File: src/rtl/lms_sample_tx.sv
// rtl/lms_sample_tx.sv - FIFO-buffered serial frame transmitter for LMS filter samples
module lms_sample_tx #(
  parameter int S     = 16,
  parameter int DEPTH = 4,
  parameter int SLOTS = 32,
  parameter int DIV0  = 71,
  parameter int DIV1  = 65
) (
  input  logic                     clk,
  input  logic                     rst,
  input  logic                     en,
  input  logic                     mode,
  input  logic                     valid_in,
  input  logic [S-1:0]             data_in,
  input  logic                     clr_flags,
  output logic                     sd_out,
  output logic                     fs_out,
  output logic                     bit_stb,
  output logic [$clog2(DEPTH):0]   level,
  output logic                     ovf,
  output logic                     udf
);

  localparam int AW   = $clog2(DEPTH);
  localparam int DMAX = (DIV0 > DIV1) ? DIV0 : DIV1;
  localparam int DW   = $clog2(DMAX + 1);
  localparam int SW   = $clog2(SLOTS + 1);

  localparam logic [DW-1:0] D0_LAST   = DW'(DIV0 - 1);
  localparam logic [DW-1:0] D1_LAST   = DW'(DIV1 - 1);
  localparam logic [SW-1:0] SLOT_LAST = SW'(SLOTS - 1);
  localparam logic [SW-1:0] DATA_SLOTS = SW'(S);
  localparam logic [AW:0]   FULL      = (AW + 1)'(DEPTH);

  typedef enum logic [1:0] {IDLE = 2'd0, LOAD = 2'd1, SHIFT = 2'd2} state_t;

  state_t          state_q, state_d;
  logic [S-1:0]    mem_q [DEPTH];
  logic [AW-1:0]   wr_ptr_q, wr_ptr_d, rd_ptr_q, rd_ptr_d;
  logic [AW:0]     level_q, level_d;
  logic [DW-1:0]   cnt_q, cnt_d;
  logic [SW-1:0]   slot_q, slot_d;
  logic [S-1:0]    shreg_q, shreg_d;
  logic            sel_q, sel_d;
  logic            sd_q, sd_d, fs_q, fs_d, stb_q, stb_d;
  logic            ovf_q, ovf_d, udf_q, udf_d;
  logic            tick, pop, push;

  assign tick = (state_q == SHIFT) && (cnt_q == (sel_q ? D1_LAST : D0_LAST));
  assign pop  = (state_q == LOAD) && (level_q != '0);
  // A pop in the same cycle frees a slot, so a full FIFO still accepts the write.
  assign push = valid_in && ((level_q != FULL) || pop);

  always_comb begin
    state_d  = state_q;
    cnt_d    = cnt_q;
    slot_d   = slot_q;
    shreg_d  = shreg_q;
    sel_d    = sel_q;
    sd_d     = sd_q;
    fs_d     = fs_q;
    stb_d    = 1'b0;
    ovf_d    = ovf_q;
    udf_d    = udf_q;
    wr_ptr_d = wr_ptr_q + AW'(push);
    rd_ptr_d = rd_ptr_q + AW'(pop);
    level_d  = level_q + (AW + 1)'(push) - (AW + 1)'(pop);
    if (clr_flags) begin
      ovf_d = 1'b0;
      udf_d = 1'b0;
    end
    if (valid_in && !push) ovf_d = 1'b1;
    case (state_q)
      IDLE: begin
        sd_d = 1'b0;
        fs_d = 1'b0;
        if (en) state_d = LOAD;
      end
      LOAD: begin
        sel_d   = mode;
        cnt_d   = '0;
        slot_d  = '0;
        state_d = SHIFT;
        if (pop) begin
          shreg_d = mem_q[rd_ptr_q];
        end else begin
          shreg_d = '0;
          udf_d   = 1'b1;
        end
      end
      SHIFT: begin
        cnt_d = tick ? '0 : cnt_q + DW'(1);
        if (tick) begin
          stb_d  = 1'b1;
          fs_d   = (slot_q == '0);
          slot_d = slot_q + SW'(1);
          if (slot_q < DATA_SLOTS) begin
            sd_d    = shreg_q[S-1];
            shreg_d = shreg_q << 1;
          end else begin
            sd_d = 1'b0;
          end
          if (slot_q == SLOT_LAST) state_d = en ? LOAD : IDLE;
        end
      end
      default: state_d = IDLE;
    endcase
  end

  always_ff @(posedge clk) begin
    if (rst) begin
      state_q  <= IDLE;
      wr_ptr_q <= '0;
      rd_ptr_q <= '0;
      level_q  <= '0;
      cnt_q    <= '0;
      slot_q   <= '0;
      shreg_q  <= '0;
      sel_q    <= 1'b0;
      sd_q     <= 1'b0;
      fs_q     <= 1'b0;
      stb_q    <= 1'b0;
      ovf_q    <= 1'b0;
      udf_q    <= 1'b0;
    end else begin
      state_q  <= state_d;
      wr_ptr_q <= wr_ptr_d;
      rd_ptr_q <= rd_ptr_d;
      level_q  <= level_d;
      cnt_q    <= cnt_d;
      slot_q   <= slot_d;
      shreg_q  <= shreg_d;
      sel_q    <= sel_d;
      sd_q     <= sd_d;
      fs_q     <= fs_d;
      stb_q    <= stb_d;
      ovf_q    <= ovf_d;
      udf_q    <= udf_d;
    end
  end

  always_ff @(posedge clk) begin
    if (push && !rst) mem_q[wr_ptr_q] <= data_in;
  end

  assign sd_out  = sd_q;
  assign fs_out  = fs_q;
  assign bit_stb = stb_q;
  assign level   = level_q;
  assign ovf     = ovf_q;
  assign udf     = udf_q;

endmodule

File: config.mk
export PLATFORM = asap7
export DESIGN_NAME = lms_sample_tx
export DESIGN_NICKNAME = d
export VERILOG_FILES = /design/src/rtl/lms_sample_tx.sv
export SDC_FILE = /design/constraint.sdc
export NUM_CORES = 1
export LEC_CHECK = 0
export BUFFER_PORTS_ARGS = -buffer_cell BUFx2_ASAP7_75t_R
export CAP_MARGIN = 25
export CELL_PAD_IN_SITES_DETAIL_PLACEMENT = 0
export CELL_PAD_IN_SITES_GLOBAL_PLACEMENT = 1
export CORE_ASPECT_RATIO = 0.8
export CORE_UTILIZATION = 40
export CORNER = TC
export DETAILED_ROUTE_END_ITERATION = 6
export PLACE_DENSITY_LB_ADDON = 0.1
export SLEW_MARGIN = 20
export SYNTH_ARGS = -nofsm -noshare
export SYNTH_HDL_FRONTEND = slang
export SYNTH_SLANG_ARGS = --single-unit
File: constraint.sdc
# times in ps, capacitances in fF
create_clock -name clk -period 440 [get_ports clk]
set_input_delay 22 -clock clk [delete_from_list [all_inputs] [get_ports clk]]
set_output_delay 22 -clock clk [all_outputs]
set_load 10 [all_outputs]
## Yosys cells after proc, flatten, opt, wreduce, memory -nomap -nowiden

Memory sizes are Yosys's and may differ from the RTL's. A register that Yosys moved wholly into a read port is not among the register bits.
Index checks and enable logic that the tools add are counted.

| word-level totals | value |
|---|---|
| bits in registers | 44 |
| memory bits (writable) | 64 |
| bits of input ports | 22 |
| output and inout port bits | 8 |
| word-level logic and storage cells | 78 |
| memories | 1 |

Memory list:

| memory | words | bits a word | read ports | clocked after Yosys merged registers in | wr ports | line | text |
|---|---|---|---|---|---|---|---|
| mem_q | 4 | 16 | 1 | 1 | 1 | 38 | `logic [S-1:0] mem_q [DEPTH];` |

| cells by class | value |
|---|---|
| add/subtract/negate cells | 6 |
| $lt $le $gt $ge | 1 |
| equality and inequality tests | 9 |
| mux-type cells | 28 |
| bitwise operators | 1 |
| reductions and logical operators | 19 |

Operators by type and width:

| operator | number |
|---|---|
| two-way mux 16 bit | 3 |
| case mux 16 bit (2 select lines) | 1 |
| case mux 7 bit (2 select lines) | 1 |
| two-way mux 1 bit | 12 |
| case mux 6 bit (2 select lines) | 1 |
| two-way mux 2 bit | 4 |
| adder 7 x 1 -> 7 bit, second input constant | 1 |
| equality test 7 bit | 1 |
| two-way mux 7 bit | 1 |
| adder 6 x 1 -> 6 bit, second input constant | 1 |
| equality test 6 x 5 -> 1 bit, second input constant | 1 |
| zero test 6 bit | 1 |
| less-than comparator 6 x 5 -> 1 bit, second input constant | 1 |
| two-way mux 6 bit | 1 |
| case mux 2 bit (3 select lines) | 1 |
| AND reduction 3 bit | 2 |
| nonzero test 2 bit | 3 |
| logical AND 1 bit | 5 |
| adder 2 x 1 -> 2 bit | 2 |
| inequality test 2 x 1 -> 1 bit, second input constant | 2 |
| inequality test 2 bit, second input constant | 2 |
| case mux 1 bit (2 select lines) | 2 |
| AND reduction 2 bit | 2 |
| adder 3 x 1 -> 3 bit | 1 |
| other kinds (11) | 12 |

## Depth between registers and ports, before layout

Gate-level depths: netlist (run 1).

| logic depth | value |
|---|---|
| depth in word-level cells | 7 |
| mapped depth | 10 |
| gate-level depth less buffers | 9 |

## Worst setup path after synthesis (run 1)

Ideal clock, no wire load.

| timing | value |
|---|---|
| kind | register to register |
| start point | register level_q[1], in the netlist level[1] |
| end point | register level_q[2], in the netlist level[2] |
| setup time | 17.3 ps |
| data arrival time | 301.7 ps |
| required time | 422.7 ps |
| setup slack | 121.0 ps |
| stages on the path, launching flop included | 9 |
| clock period less this slack | 319.0 ps |
| cells stage by stage | DFFHQNx1 > AND3x1 > OR3x1 > OA21x2 > NOR2x1 > FAx1 > XNOR2x2 > XNOR2x2 > AND2x2 |

| on the way | value |
|---|---|
| word-level cells in the longest chain between the ends | 6 |
| elaborated cells between the ends (all ways) | 7 |
| classes of those cells | 2 x add/sub; 1 x eq/ne; 4 x reduce/logical |

Ends and longest elaborated chain:

| item | line | text |
|---|---|---|
| start, declared | 40 | `logic [AW:0] level_q, level_d;` |
| start signal, assigned | 129 | `level_q <= level_d;` |
| nonzero test 3 bit | 50 | `assign pop = (state_q == LOAD) && (level_q != '0);` |
| logical AND 1 bit | 50 |  |
| logical OR 1 bit | 52 | `assign push = valid_in && ((level_q != FULL) \|\| pop);` |
| logical AND 1 bit | 52 |  |
| adder 3 x 1 -> 3 bit | 67 | `level_d = level_q + (AW + 1)'(push) - (AW + 1)'(pop);` |
| subtractor 3 x 1 -> 3 bit (*) | 67 |  |

Every way passes the cells marked *; elsewhere a longest branch is shown, timed or not.
A chain may end at the register's enable or synchronous reset.

## Worst setup path in the final report (run 1)

| timing | value |
|---|---|
| start point | register state_q[1] |
| end point | register shreg_q[6] |

| on the way | value |
|---|---|
| word-level cells in the longest chain between the ends | 4 |
| elaborated cells between the ends (all ways) | 10 |
| classes of those cells | 4 x eq/ne; 2 x mux; 4 x reduce/logical |

Ends and longest elaborated chain:

| item | line | text |
|---|---|---|
| start, declared | 37 | `state_t state_q, state_d;` |
| start signal, assigned | 126 | `state_q <= state_d;` |
| equality test 2 x 1 -> 1 bit / equality test 2 bit (equally long branches) | 50, 73, 49 |  |
| logical AND 1 bit (on tied branches) | 50, 49 |  |
| two-way mux 16 bit / inequality test 2 bit (equally long branches) | -- |  |
| case mux 16 bit (2 select lines) / AND reduction 3 bit (equally long branches) | -- |  |
| end signal, assigned | 132 | `shreg_q <= shreg_d;` |
| end, declared | 43 | `logic [S-1:0] shreg_q, shreg_d;` |

Several ways; a longest one is shown, not always the timed one.

==> Implementation_results.wiki, run 1 <==
{| class="wikitable"
! Metric !! Value
|-
| Placed wire-length estimate || 827 µm
|-
| Count of endpoints failing hold in the final timing report || 0
|-
| Initial core utilization || 40.5%
|-
| Number of nets in the synthesized netlist || 588
|-
| Yosys warns || 1
|-
| Worst Min Path Start || mode
|-
| Maximum net fanout on the critical path || 14
|-
| Clock slew seen by the registers of the worst setup and hold paths || approximately 31 ps
|-
| Worst-case clock buffer depth || 2
|-
| Mean post-synth cell area || ~0.13 µm²
|-
| Achievable frequency || roughly 2900 MHz
|-
| Inserted Diodes || 0
|-
| Biggest area contributors in the synthesized netlist || DFFHQNx1 42%, NAND2x1 11%, OA21x2 9.3%, OA211x2 5.4%, INVx1 3.4%
|-
| Global Route Usage Sum || under 10%
|-
| Residual DRC count || 0
|-
| Period Utilization, post-route || between 70% and 80%
|-
| Final setup violation count || 0
|-
| Clock latency of the later-clocked register in the worst-skew pair || approximately 69 ps
|-
| Utilization of the core after routing || 44.3%
|-
| FF+latch count, synth || 108
|-
| Post-Route Hold Slack || about 2.5 ps
|-
| Clock tree root buffer cell || BUFx4
|-
| Wire length of the first global-routing pass || about 2200 µm
|-
| Full die area || 246 µm²
|-
| Endpoint type of the worst setup path || register
|-
| Internal reg-to-reg setup slack || 90 ps
|-
| Setup repair after global routing missed its margin || false
|-
| Final sum of negative setup slack || 0 ps
|-
| Drt wl/cell || 1.86 µm
|-
| Clk sinks || about 110
|-
| Die Span X || ~17 µm
|-
| Number of DRC violations after detailed-routing iteration 0 || between 40 and 50
|-
| Critical Path Start Type || register
|-
| Post-synth top area share || between 40% and 50%
|-
| Post-synth cell types || 37
|-
| Largest net degree at the start of global routing || 66
|-
| Number of max-slew violations in the final report || 0
|-
| Resize count post-CTS || 0
|-
| Via-to-Cell Ratio || slightly below 7
|-
| Top cells by instance count after synthesis || 108 x DFFHQNx1, 90 x NAND2x1, 68 x OA21x2, 58 x INVx1, 35 x OA211x2
|-
| Pwr Density || 12,300 nW/µm²
|-
| Height of the die || between 10 and 15 µm
|-
| Cell accounting for the most synthesized area || DFFHQNx1
|-
| Total wire length || around 1300 µm
|-
| FF-to-FF Start || state_q[1]
|-
| Synth-to-layout area growth || 9.44%
|-
| Number of buffers created by CTS || 9
|-
| Core Footprint || 185 µm²
|-
| Max-cap check violation count || 0
|-
| Most repeated cell in the gate-level netlist after synthesis || DFFHQNx1
|-
| Hold crit path type || in -> reg
|-
| Worst-case clock skew || 6.32 ps
|-
| Antenna violation net count after detailed routing || 0
|-
| Sequential area share after synthesis || a little over two fifths
|-
| Async set or reset register ratio after synthesis || 0%
|-
| IO Pins || 30
|-
| Least-Margin Pin Slew || between 150 and 200 ps
|-
| Flip-flop cell with the highest count after synthesis || DFFHQNx1
|-
| Kind of critical path || reg -> reg
|-
| Final Critical Period || around 350 ps
|-
| Post-synthesis instance total || between 500 and 600
|-
| Final RePlAce weighted congestion || approximately 0.53
|-
| Total power of the final layout || between 1 and 1.5 mW
|-
| Lkg Pwr || approximately 70 nW
|-
| Critical Path Start || state_q[1]
|-
| Netlist Area Pre-Place || between 70 and 80 µm²
|-
| Worst voltage drop across the vdd grid || approximately 2.7 mV
|-
| Number of cell rows || 45
|-
| Worst max-slew margin expressed relative to the limit || between 30 and 40%
|-
| CTS H-tree depth || 3
|-
| GRT overflow || 0
|-
| Initial DRT Pass Iterations || 3
|-
| Outcome || completed
|-
| Buffers on Ports || 29
|-
| Data arrival time of the critical path || ~410 ps
|-
| Number of global-route vias before repair || 4,512
|-
| Routed via count || 4,869
|-
| CTS tree || built
|-
| Fill cell count || 965
|-
| Final net count || between 600 and 700
|-
| Share of layout cells above drive strength 1 || 36.4%
|-
| CP required || about 500 ps
|}
[state kept, by name (all words and copies together) (netlist names)]
name	flops
sel_q	1
wr_ptr_q	2
level	3
state_q	2
mem_q	64
slot_q	6
fs_out	1
sd_out	1
bit_stb	1
udf	1
shreg_q	16
rd_ptr_q	2
ovf	1
cnt_q	7
[power by group]
| part | internal (mW) | total [mW] | switching (mW) |
|---|---|---|---|
| sequential | 0.444 | 0.512 | 0.0686 |
| clock | 0.0795 | 0.179 | 0.0995 |
| combinational | 0.186 | 0.318 | 0.132 |
[metrics by stage]
stage	setup WS (ps)	cell area [µm²]	instances
detailed placement	94.4	77.2	660
global route	78.3	82.0	714
CTS	93.3	81.9	713
floorplan	121	74.9	565
finish	89.6	82.0	714
global placement	96.5	77.2	660
[area by class of cell]
class | count | area [µm²] | area share [%]
timing repair buffer | 75 | 5.58 | 6.81
tap | 90 | 2.62 | 3.20
multi-input combinational | 365 | 37.6 | 45.8
sequential | 108 | 31.5 | 38.4
inverter | 60 | 2.68 | 3.27
clock buffer | 13 | 1.75 | 2.13
clock inverter | 3 | 0.292 | 0.356
[cells by family (layout without fill, tap and decap cells)]
logic type               after synthesis  after routing  share of synthesized area (%)
AND/OR/NAND/NOR                      181            181                           22.5
AO/OA/AOI/OAI                        178            178                           26.3
adder cells (fa/ha/maj)                1              1                          0.272
buffers and inverters                 92            151                           7.84
XOR/XNOR                               5              5                           1.07
flip-flops                           108            108                           42.0
[routing by layer]
metal	wire, µm	part of all wire [%]	up-vias	global-route usage (%)
M1	-	-	2015	-
M2	633	48	2692	16.9
M3	612	46	132	12.9
M4	55	4.1	30	1.85
M5	28	2.1	0	1.85
M6	0	0	0	0
M7	0	0	-	0
[critical path: stages, from the launching register on]
cell and delay [ps]:
DFFHQNx1 80, INVx3 19, AND2x4 27, AND3x2 43, AO21x2 40, AO21x1 97
OAI22x1 29
[repair_timing]
item                       CTS  global route
setup buffers                0             0
hold buffers                37             1
setup endpoints to repair    0             0
hold endpoints to repair    67             1
[cells in the final DEF (no fill, tap or decap), types with 14 or more instances in the layout]
| master | instances |
|---|---|
| DFFHQNx1 | 107 |
| NAND2x1 | 90 |
| OA21x2 | 68 |
| BUFx2 | 68 |
| INVx1 | 58 |
| OA211x2 | 35 |
| NOR2x1 | 29 |
| AO21x1 | 27 |
| OR3x1 | 18 |
| OAI21x1 | 18 |
| OAI22x1 | 14 |
[worst paths after layout]
path	cells past startpoint	to
worst max-delay path	6	shreg_q[6]
worst min-delay path	3	sel_q
worst max register to register	6	shreg_q[6]
worst min register to register	1	shreg_q[3]
Power figures use the tool's default switching activity.
==> run 2: changes to the inputs <==
- ABC_AREA: unset -> 1
- clock period: 440 -> 295 ps (I/O delays scaled with it)
==> Implementation_results.wiki, run 2 <==
{| class="wikitable"
! Metric !! Value
|-
| Outcome || finished with violations (was completed)
|-
| Violated checks || setup timing
|-
| Die Span X || 18.7 µm (was 17.3 µm)
|-
| Worst-case clock buffer depth || 2 (unchanged)
|-
| Inserted Diodes || 0 (unchanged)
|-
| Yosys warns || 1 (unchanged)
|-
| Endpoint type of the worst setup path || register (unchanged)
|-
| Post-Route Hold Slack || 7.25 ps (was 2.52 ps)
|-
| Final RePlAce weighted congestion || 0.528 (was 0.535)
|-
| Top library cells by usage in the layout, fill and taps aside || 129 x NAND2x1, 106 x DFFHQNx1, 102 x OAI21x1, 92 x INVx1, 86 x BUFx2 (was 107 x DFFHQNx1, 90 x NAND2x1, 68 x OA21x2, 68 x BUFx2, 58 x INVx1)
|-
| Initial DRT Pass Iterations || 3 (unchanged)
|-
| Largest net degree at the start of global routing || 65 (was 66)
|-
| Worst-case clock skew || 6.84 ps (was 6.32 ps)
|-
| Worst max-slew margin expressed relative to the limit || 68.2% (was 38.4%)
|-
| Final net count || 863 (was 642)
|-
| Hold crit path type || in -> reg (unchanged)
|-
| IO Pins || 30 (unchanged)
|-
| Global Route Usage Sum || 7.31% (was 6.88%)
|-
| Biggest area contributors in the synthesized netlist || DFFHQNx1 35%, OAI21x1 13%, NAND2x1 13%, AOI21x1 6.7%, OR3x1 5.0% (was DFFHQNx1 42%, NAND2x1 11%, OA21x2 9.3%, OA211x2 5.4%, INVx1 3.4%)
|-
| Number of cell rows || 49 (was 45)
|-
| Worst r2r dst || mem_q[0][12] (was shreg_q[6])
|-
| Largest register FFs || 64 (unchanged)
|-
| Data arrival time of the critical path || 351 ps (was 411 ps)
|-
| GRT overflow || 0 (unchanged)
|-
| Worst voltage drop across the vdd grid || 6.86 mV (was 2.75 mV)
|-
| Final sum of negative setup slack || -0.895 ps (was 0 ps)
|-
| Sequential area share after synthesis || 35.3% (was 42.0%)
|-
| Post-synth cell types || 29 (was 37)
|-
| Depth of the worst hold-timing path || 4 (was 3)
|-
| Registers with the highest flip-flop counts || mem_q: 64 flops, shreg_q: 16 flops, cnt_q: 7 flops (unchanged)
|-
| Number of placed instances, taps included || 861 (was 660)
|-
| Final Critical Period || 295 ps (was 350 ps)
|-
| Via-to-Cell Ratio || 6.44 (was 6.82)
|-
| Height of the die || 15.4 µm (was 14.2 µm)
|-
| Mean post-synth cell area || 0.119 µm² (was 0.133 µm²)
|-
| Achievable frequency || 3390 MHz (was 2850 MHz)
|-
| Post-synth top area share || 35.3% (was 42.0%)
|-
| Drt wl/cell || 1.71 µm (was 1.86 µm)
|-
| Buffers on Ports || 29 (unchanged)
|-
| Endpoint of the worst hold-timing path || wr_ptr_q[1] (was sel_q)
|-
| Number of buffers created by CTS || 9 (unchanged)
|-
| Full die area || 287 µm² (was 246 µm²)
|-
| Core Footprint || 220 µm² (was 185 µm²)
|-
| Dpl ws || 9.00 ps (was 94.4 ps)
|-
| Least-Margin Pin Slew || 102 ps (was 197 ps)
|-
| FF-to-FF Start || state_q[1] (unchanged)
|-
| Number of global-route vias before repair || 5,748 (was 4,512)
|-
| Clock tree root buffer cell || BUFx4 (unchanged)
|-
| Utilization of the core after routing || 46.1% (was 44.3%)
|-
| Period Utilization, post-route || 100% (was 79.6%)
|-
| Critical Path Start || state_q[1] (unchanged)
|-
| Register-to-Register Path Depth || 8 (was 6)
|-
| Pwr Density || 15,300 nW/µm² (was 12,300 nW/µm²)
|-
| Worst Min Path Start || rst (was mode)
|-
| Routed via count || 6,074 (was 4,869)
|-
| Max-cap check violation count || 0 (unchanged)
|-
| Wire length of the first global-routing pass || 2680 µm (was 2160 µm)
|-
| Antenna violation net count after detailed routing || 0 (unchanged)
|-
| Internal reg-to-reg setup slack || -0.4 ps (was 90 ps)
|-
| Maximum net fanout on the critical path || 48 (was 14)
|-
| FF+latch count, synth || 108 (unchanged)
|-
| Total wire length || 1610 µm (was 1330 µm)
|-
| Netlist Area Pre-Place || 89.2 µm² (was 74.9 µm²)
|-
| Share of layout cells above drive strength 1 || 25.1% (was 36.4%)
|-
| Critical Path Start Type || register (unchanged)
|-
| Cell accounting for the most synthesized area || DFFHQNx1 (unchanged)
|-
| Clk sinks || 108 (unchanged)
|-
| Async set or reset register ratio after synthesis || 0% (unchanged)
|-
| Number of max-slew violations in the final report || 0 (unchanged)
|-
| Synth-to-layout area growth || 13.7% (was 9.44%)
|-
| Most repeated cell in the gate-level netlist after synthesis || NAND2x1 (was DFFHQNx1)
|-
| Largest register by flop count || mem_q (unchanged)
|-
| Setup WS post-layout || -0.365 ps (was 89.6 ps)
|-
| CTS H-tree depth || 3 (unchanged)
|-
| CP required || 351 ps (was 501 ps)
|-
| Final setup violation count || 3 (was 0)
|-
| Lkg Pwr || 89.5 nW (was 70.3 nW)
|-
| Flip-flop cell with the highest count after synthesis || DFFHQNx1 (unchanged)
|-
| Residual DRC count || 0 (unchanged)
|-
| Placed wire-length estimate || 1120 µm (was 827 µm)
|-
| Top cells by instance count after synthesis || 129 x NAND2x1, 108 x DFFHQNx1, 102 x OAI21x1, 96 x INVx1 (was 108 x DFFHQNx1, 90 x NAND2x1, 68 x OA21x2, 58 x INVx1, 35 x OA211x2)
|-
| Count of endpoints failing hold in the final timing report || 0 (unchanged)
|-
| Most common cell after layout, fill and taps aside || NAND2x1 (was DFFHQNx1)
|-
| CTS tree || built (unchanged)
|-
| Initial core utilization || 40.6% (was 40.5%)
|-
| Clock latency of the later-clocked register in the worst-skew pair || 71 ps (was 69 ps)
|-
| Post-synthesis instance total || 750 (was 565)
|-
| Final Instance Count excl. Fillers || 943 (was 714)
|-
| Clock slew seen by the registers of the worst setup and hold paths || 34 ps (was 31 ps)
|-
| Number of nets in the synthesized netlist || 773 (was 588)
|-
| Kind of critical path || reg -> reg (unchanged)
|-
| Number of DRC violations after detailed-routing iteration 0 || 79 (was 42)
|}
-- run 2: through the flow --
stage	area [µm²]	total power [mW]
floorplan	89.3	1.19
global placement	93.8	1.25
detailed placement	93.8	1.26
CTS	101	1.56
global route	101	1.61
finish	101	1.55
-- run 2: layout make-up --
type / instances / area, µm²
Clock buffer: 13 / 2.11
Clock inverter: 3 / 0.539
Fill cell: 1151 / 119
Inverter: 100 / 4.56
Multi-Input combinational cell: 496 / 49.5
Sequential cell: 108 / 31.5
Tap cell: 98 / 2.86
Timing Repair Buffer: 125 / 10.3
-- run 2: how the worst max path moves through the flow --
stage / end / slack (ps) / cells after the start
3_3_place_gp: level[2] / 10 / 9
6_report: mem_q[0][12] / -0.4 / 8
3_5_place_dp: level[2] / 9 / 9
4_1_cts: mem_q[1][6] / 9 / 10
5_1_grt: level[2] / -0.5 / 9
2_1_floorplan: level[2] / -29 / 10
-- run 2: power breakdown --
part,leakage [nW],switching [mW],internal [mW]
Clock,3.37,0.158,0.150
Combinational,61.8,0.301,0.226
Sequential,24.4,0.0630,0.655
Total,89.5,0.522,1.03
-- run 2: repair_timing --
item	CTS	global route
setup buffers	0	9
endpoints found under the setup margin	0	3
hold endpoints to repair	80	0
resized for setup	0	0
hold buffers	57	0
-- run 2: kinds of logic (layout without fill, tap and decap cells) --
group,after synthesis,after routing,share of synthesized area [%]
AO/OA/AOI/OAI,195,195,24.5
XOR/XNOR,4,4,0.719
flip-flops,108,108,35.3
adder cells (fa/ha/maj),1,1,0.229
buffers and inverters,146,241,9.23
AND/OR/NAND/NOR,296,296,30.1
-- run 2: critical path, cell delays in order, from the launching register on --
cell and delay (ps):
DFFHQNx2 67, INVx3 14, NOR2x2 15, NOR2x1 17
AOI21x1 30, NAND2x1 17, BUFx10 31, OR3x1 48
NAND2x1 12
-- run 2: routing by layer --
| layer | wire [µm] | GRT usage, % | share of wire (%) | vias to the layer above |
|---|---|---|---|---|
| M7 | 0 | 0 | 0 | - |
| M6 | 0 | 0 | 0 | 0 |
| M5 | 26 | 1.47 | 1.6 | 0 |
| M4 | 93 | 2.07 | 5.8 | 25 |
| M3 | 769 | 14.4 | 48 | 157 |
| M2 | 724 | 17.6 | 45 | 3339 |
| M1 | - | - | - | 2553 |
==> run 3: changes to the inputs <==
- ABC_AREA: 1 -> unset
- BUFFER_PORTS_ARGS: -buffer_cell BUFx2_ASAP7_75t_R -> unset
- DONT_BUFFER_PORTS: unset -> 1
- HOLD_SLACK_MARGIN: unset -> 5.0
==> Implementation_results.wiki, run 3 (synthesis gave the netlist of run 1 again) <==
{| class="wikitable"
! Metric !! Value
|-
| Switching Share || 29.2% (was 33.6%)
|-
| Final setup violation count || 0 (was 3)
|-
| Endpoint type of the worst setup path || register (unchanged)
|-
| Placed cell area || 77.6 µm² (was 93.8 µm²)
|-
| Combinational Power Share || 34.7% (was 33.9%)
|-
| Initial core utilization || 40.5% (was 40.6%)
|-
| Setup repair after global routing missed its margin || true
|-
| Top library cells by usage in the layout, fill and taps aside || 105 x DFFHQNx1, 103 x BUFx2, 87 x NAND2x1, 68 x OA21x2, 58 x INVx1 (was 129 x NAND2x1, 106 x DFFHQNx1, 102 x OAI21x1, 92 x INVx1, 86 x BUFx2)
|-
| Largest register FFs || 64 (unchanged)
|-
| Depth of the worst hold-timing path || 5 (was 4)
|-
| Clock network fraction of design power || 17.7% (was 19.8%)
|-
| Worst voltage drop across the vdd grid || 4.57 mV (was 6.86 mV)
|-
| Internal reg-to-reg setup slack || 2 ps (was -0.4 ps)
|-
| Outcome || completed (was finished with violations)
|-
| Antenna violation net count after detailed routing || 0 (unchanged)
|-
| Initial DRT Pass Iterations || 2 (was 3)
|-
| Kind of critical path || reg -> reg (unchanged)
|-
| Clock slew seen by the registers of the worst setup and hold paths || 30 ps (was 34 ps)
|-
| Pwr Density || 18,200 nW/µm² (was 15,300 nW/µm²)
|-
| Least-Margin Pin Slew || 136 ps (was 102 ps)
|-
| GRT overflow || 0 (unchanged)
|-
| Placed wire-length estimate || 879 µm (was 1120 µm)
|-
| Inserted Diodes || 0 (unchanged)
|-
| Number of global-route vias before repair || 4,725 (was 5,748)
|-
| Largest register by flop count || mem_q (unchanged)
|-
| Clock tree root buffer cell || BUFx4 (unchanged)
|-
| Count of endpoints failing hold in the final timing report || 0 (unchanged)
|-
| Worst-case clock buffer depth || 2 (unchanged)
|-
| Endpoint of the worst hold-timing path || state_q[0] (was wr_ptr_q[1])
|-
| Routed via count || 5,140 (was 6,074)
|-
| Total wire length || 1390 µm (was 1610 µm)
|-
| Wire length of the first global-routing pass || 2250 µm (was 2680 µm)
|-
| Period Utilization, post-route || 99.3% (was 100%)
|-
| Clk sinks || 108 (unchanged)
|-
| Utilization of the core after routing || 47.6% (was 46.1%)
|-
| Critical Path Start Type || register (unchanged)
|-
| Most common cell after layout, fill and taps aside || DFFHQNx1 (was NAND2x1)
|-
| Crit path cell chain || BUFx3 > AO211x2 > NAND2x2 > OA21x2 > NOR2x1 > FAx1 > XNOR2x2 > XNOR2x2 > AND2x2 (was INVx3 > NOR2x2 > NOR2x1 > AOI21x1 > NAND2x1 > BUFx10 > OR3x1 > NAND2x1)
|-
| Registers with the highest flip-flop counts || mem_q: 64 flops, shreg_q: 16 flops, cnt_q: 7 flops (unchanged)
|-
| CP required || 352 ps (was 351 ps)
|-
| Data arrival time of the critical path || 350 ps (was 351 ps)
|-
| Share of layout cells above drive strength 1 || 43.0% (was 25.1%)
|-
| IO Pins || 30 (unchanged)
|-
| Worst max-slew margin expressed relative to the limit || 57.6% (was 68.2%)
|-
| Number of max-slew violations in the final report || 0 (unchanged)
|-
| Slowest cell on the critical path || DFFHQNx1 (was DFFHQNx2)
|-
| CTS H-tree depth || 3 (unchanged)
|-
| Buffers and inverters on the worst path || 1 (was 2)
|-
| Register-to-Register Path Depth || 9 (was 8)
|-
| Internal Power || 1.13 mW (was 1.03 mW)
|-
| Top cell by count, worst path || XNOR2x2 (was NAND2x1)
|-
| Die Span X || 17.3 µm (was 18.7 µm)
|-
| Worst r2r dst || level[2] (was mem_q[0][12])
|-
| Clock latency of the later-clocked register in the worst-skew pair || 68 ps (was 71 ps)
|-
| Height of the die || 14.2 µm (was 15.4 µm)
|-
| M2 WL || 662 µm (was 724 µm)
|-
| FF-to-FF Start || state_q[1] (unchanged)
|-
| Setup WS post-layout || 2.12 ps (was -0.365 ps)
|-
| Full die area || 246 µm² (was 287 µm²)
|-
| Core Footprint || 185 µm² (was 220 µm²)
|-
| Final net count || 704 (was 863)
|-
| Final sum of negative setup slack || 0 ps (was -0.895 ps)
|-
| Max-cap check violation count || 0 (unchanged)
|-
| Largest net degree at the start of global routing || 42 (was 65)
|-
| Achievable frequency || 3410 MHz (was 3390 MHz)
|-
| Residual DRC count || 0 (unchanged)
|-
| Worst-case clock skew || 5.02 ps (was 6.84 ps)
|-
| Worst Min Path Start || en (was rst)
|-
| Dpl ws || -1.63 ps (was 9.00 ps)
|-
| CTS tree || built (unchanged)
|-
| Number of cell rows || 45 (was 49)
|-
| Switching power || 0.468 mW (was 0.522 mW)
|-
| Post-route cell area || 88.0 µm² (was 101 µm²)
|-
| Hold crit path type || in -> reg (unchanged)
|-
| Drt wl/cell || 1.79 µm (was 1.71 µm)
|-
| Global Route Usage Sum || 7.07% (was 7.31%)
|-
| Lkg Pwr || 79.4 nW (was 89.5 nW)
|-
| Number of DRC violations after detailed-routing iteration 0 || 92 (was 79)
|-
| Number of buffers created by CTS || 9 (unchanged)
|-
| Total length of routed M4 wires || 71 µm (was 93 µm)
|-
| Length of routed M3 wiring || 633 µm (was 769 µm)
|-
| Via-to-Cell Ratio || 6.62 (was 6.44)
|-
| Max incr delay on CP || 62 ps (was 67 ps)
|-
| Topmost layer with routed signal wires || M5 (unchanged)
|-
| Number of placed instances, taps included || 653 (was 861)
|-
| Final Critical Period || 293 ps (was 295 ps)
|-
| Final RePlAce weighted congestion || 0.526 (was 0.528)
|-
| Share of total power in sequential cells || 47.7% (was 46.2%)
|-
| Synth-to-layout area growth || 17.4% (was 13.7%)
|-
| Cell family with most CP delay || XOR/XNOR gates (was simple AND/OR/NAND/NOR gates)
|-
| Fill cell count || 998 (was 1,151)
|-
| Buffers on Ports || 0 (was 29)
|-
| Maximum net fanout on the critical path || 5 (was 48)
|-
| Final Instance Count excl. Fillers || 776 (was 943)
|}
[run 3: metrics by stage]
stage | power (mW) | hold slack, ps
after floorplan | 1.21 | 17.5
after global placement | 1.26 | 9.73
after detailed placement | 1.26 | 9.55
after CTS | 1.60 | 7.22
after global routing | 1.66 | 7.92
final | 1.60 | 10.8
[run 3: what timing repair did]
item | CTS | global route
setup buffers | 0 | 3
hold buffers | 103 | 0
pin swaps | 0 | 1
setup endpoints to repair | 1 | 23
resized for setup | 1 | 4
hold endpoints to repair | 102 | 0
gates cloned | 0 | 1
[run 3: routing by layer]
| metal | GRT usage [%] | vias up |
|---|---|---|
| M6 | 0 | 0 |
| M3 | 13.2 | 143 |
| M5 | 1.61 | 0 |
| M2 | 17.9 | 2829 |
| M7 | 0 | - |
| M1 | - | 2139 |
| M4 | 1.78 | 29 |
[run 3: final cells by class]
type | instances | area, µm² | share of cell area, %
Multi-Input combinational cell | 365 | 37.8 | 43.0
Sequential cell | 108 | 31.5 | 35.8
Timing Repair Buffer | 137 | 11.1 | 12.6
Inverter | 60 | 2.68 | 3.05
Tap cell | 90 | 2.62 | 2.98
Clock buffer | 14 | 2.00 | 2.27
Clock inverter | 2 | 0.219 | 0.249
[run 3: power by group through the flow]
stage / clock network [mW] / registers [mW] / logic [mW]
floorplan: 0 / 0.778 / 0.434
global placement: 0 / 0.782 / 0.473
detailed placement: 0 / 0.782 / 0.475
CTS: 0.288 / 0.763 / 0.550
global route: 0.301 / 0.772 / 0.587
finish: 0.283 / 0.763 / 0.555
[run 3: worst register-to-register path, stage delays in order (launching register included)]
cell	delay, ps
DFFHQNx1	62
BUFx3	25
AO211x2	28
NAND2x2	17
OA21x2	27
NOR2x1	13
FAx1	24
XNOR2x2	41
XNOR2x2	28
AND2x2	19
[run 3: worst max path at each step]
| stage | from | endpoint | slack, ps | cells past startpoint |
|---|---|---|---|---|
| floorplan | level[1] | level[2] | -12 | 8 |
| global route | state_q[1] | level[2] | -4 | 9 |
| CTS | state_q[1] | shreg_q[4] | 2 | 8 |
| global placement | level[0] | level[2] | 0.3 | 8 |
| detailed placement | level[0] | level[2] | -2 | 8 |
| finish | state_q[1] | level[2] | 2 | 9 |
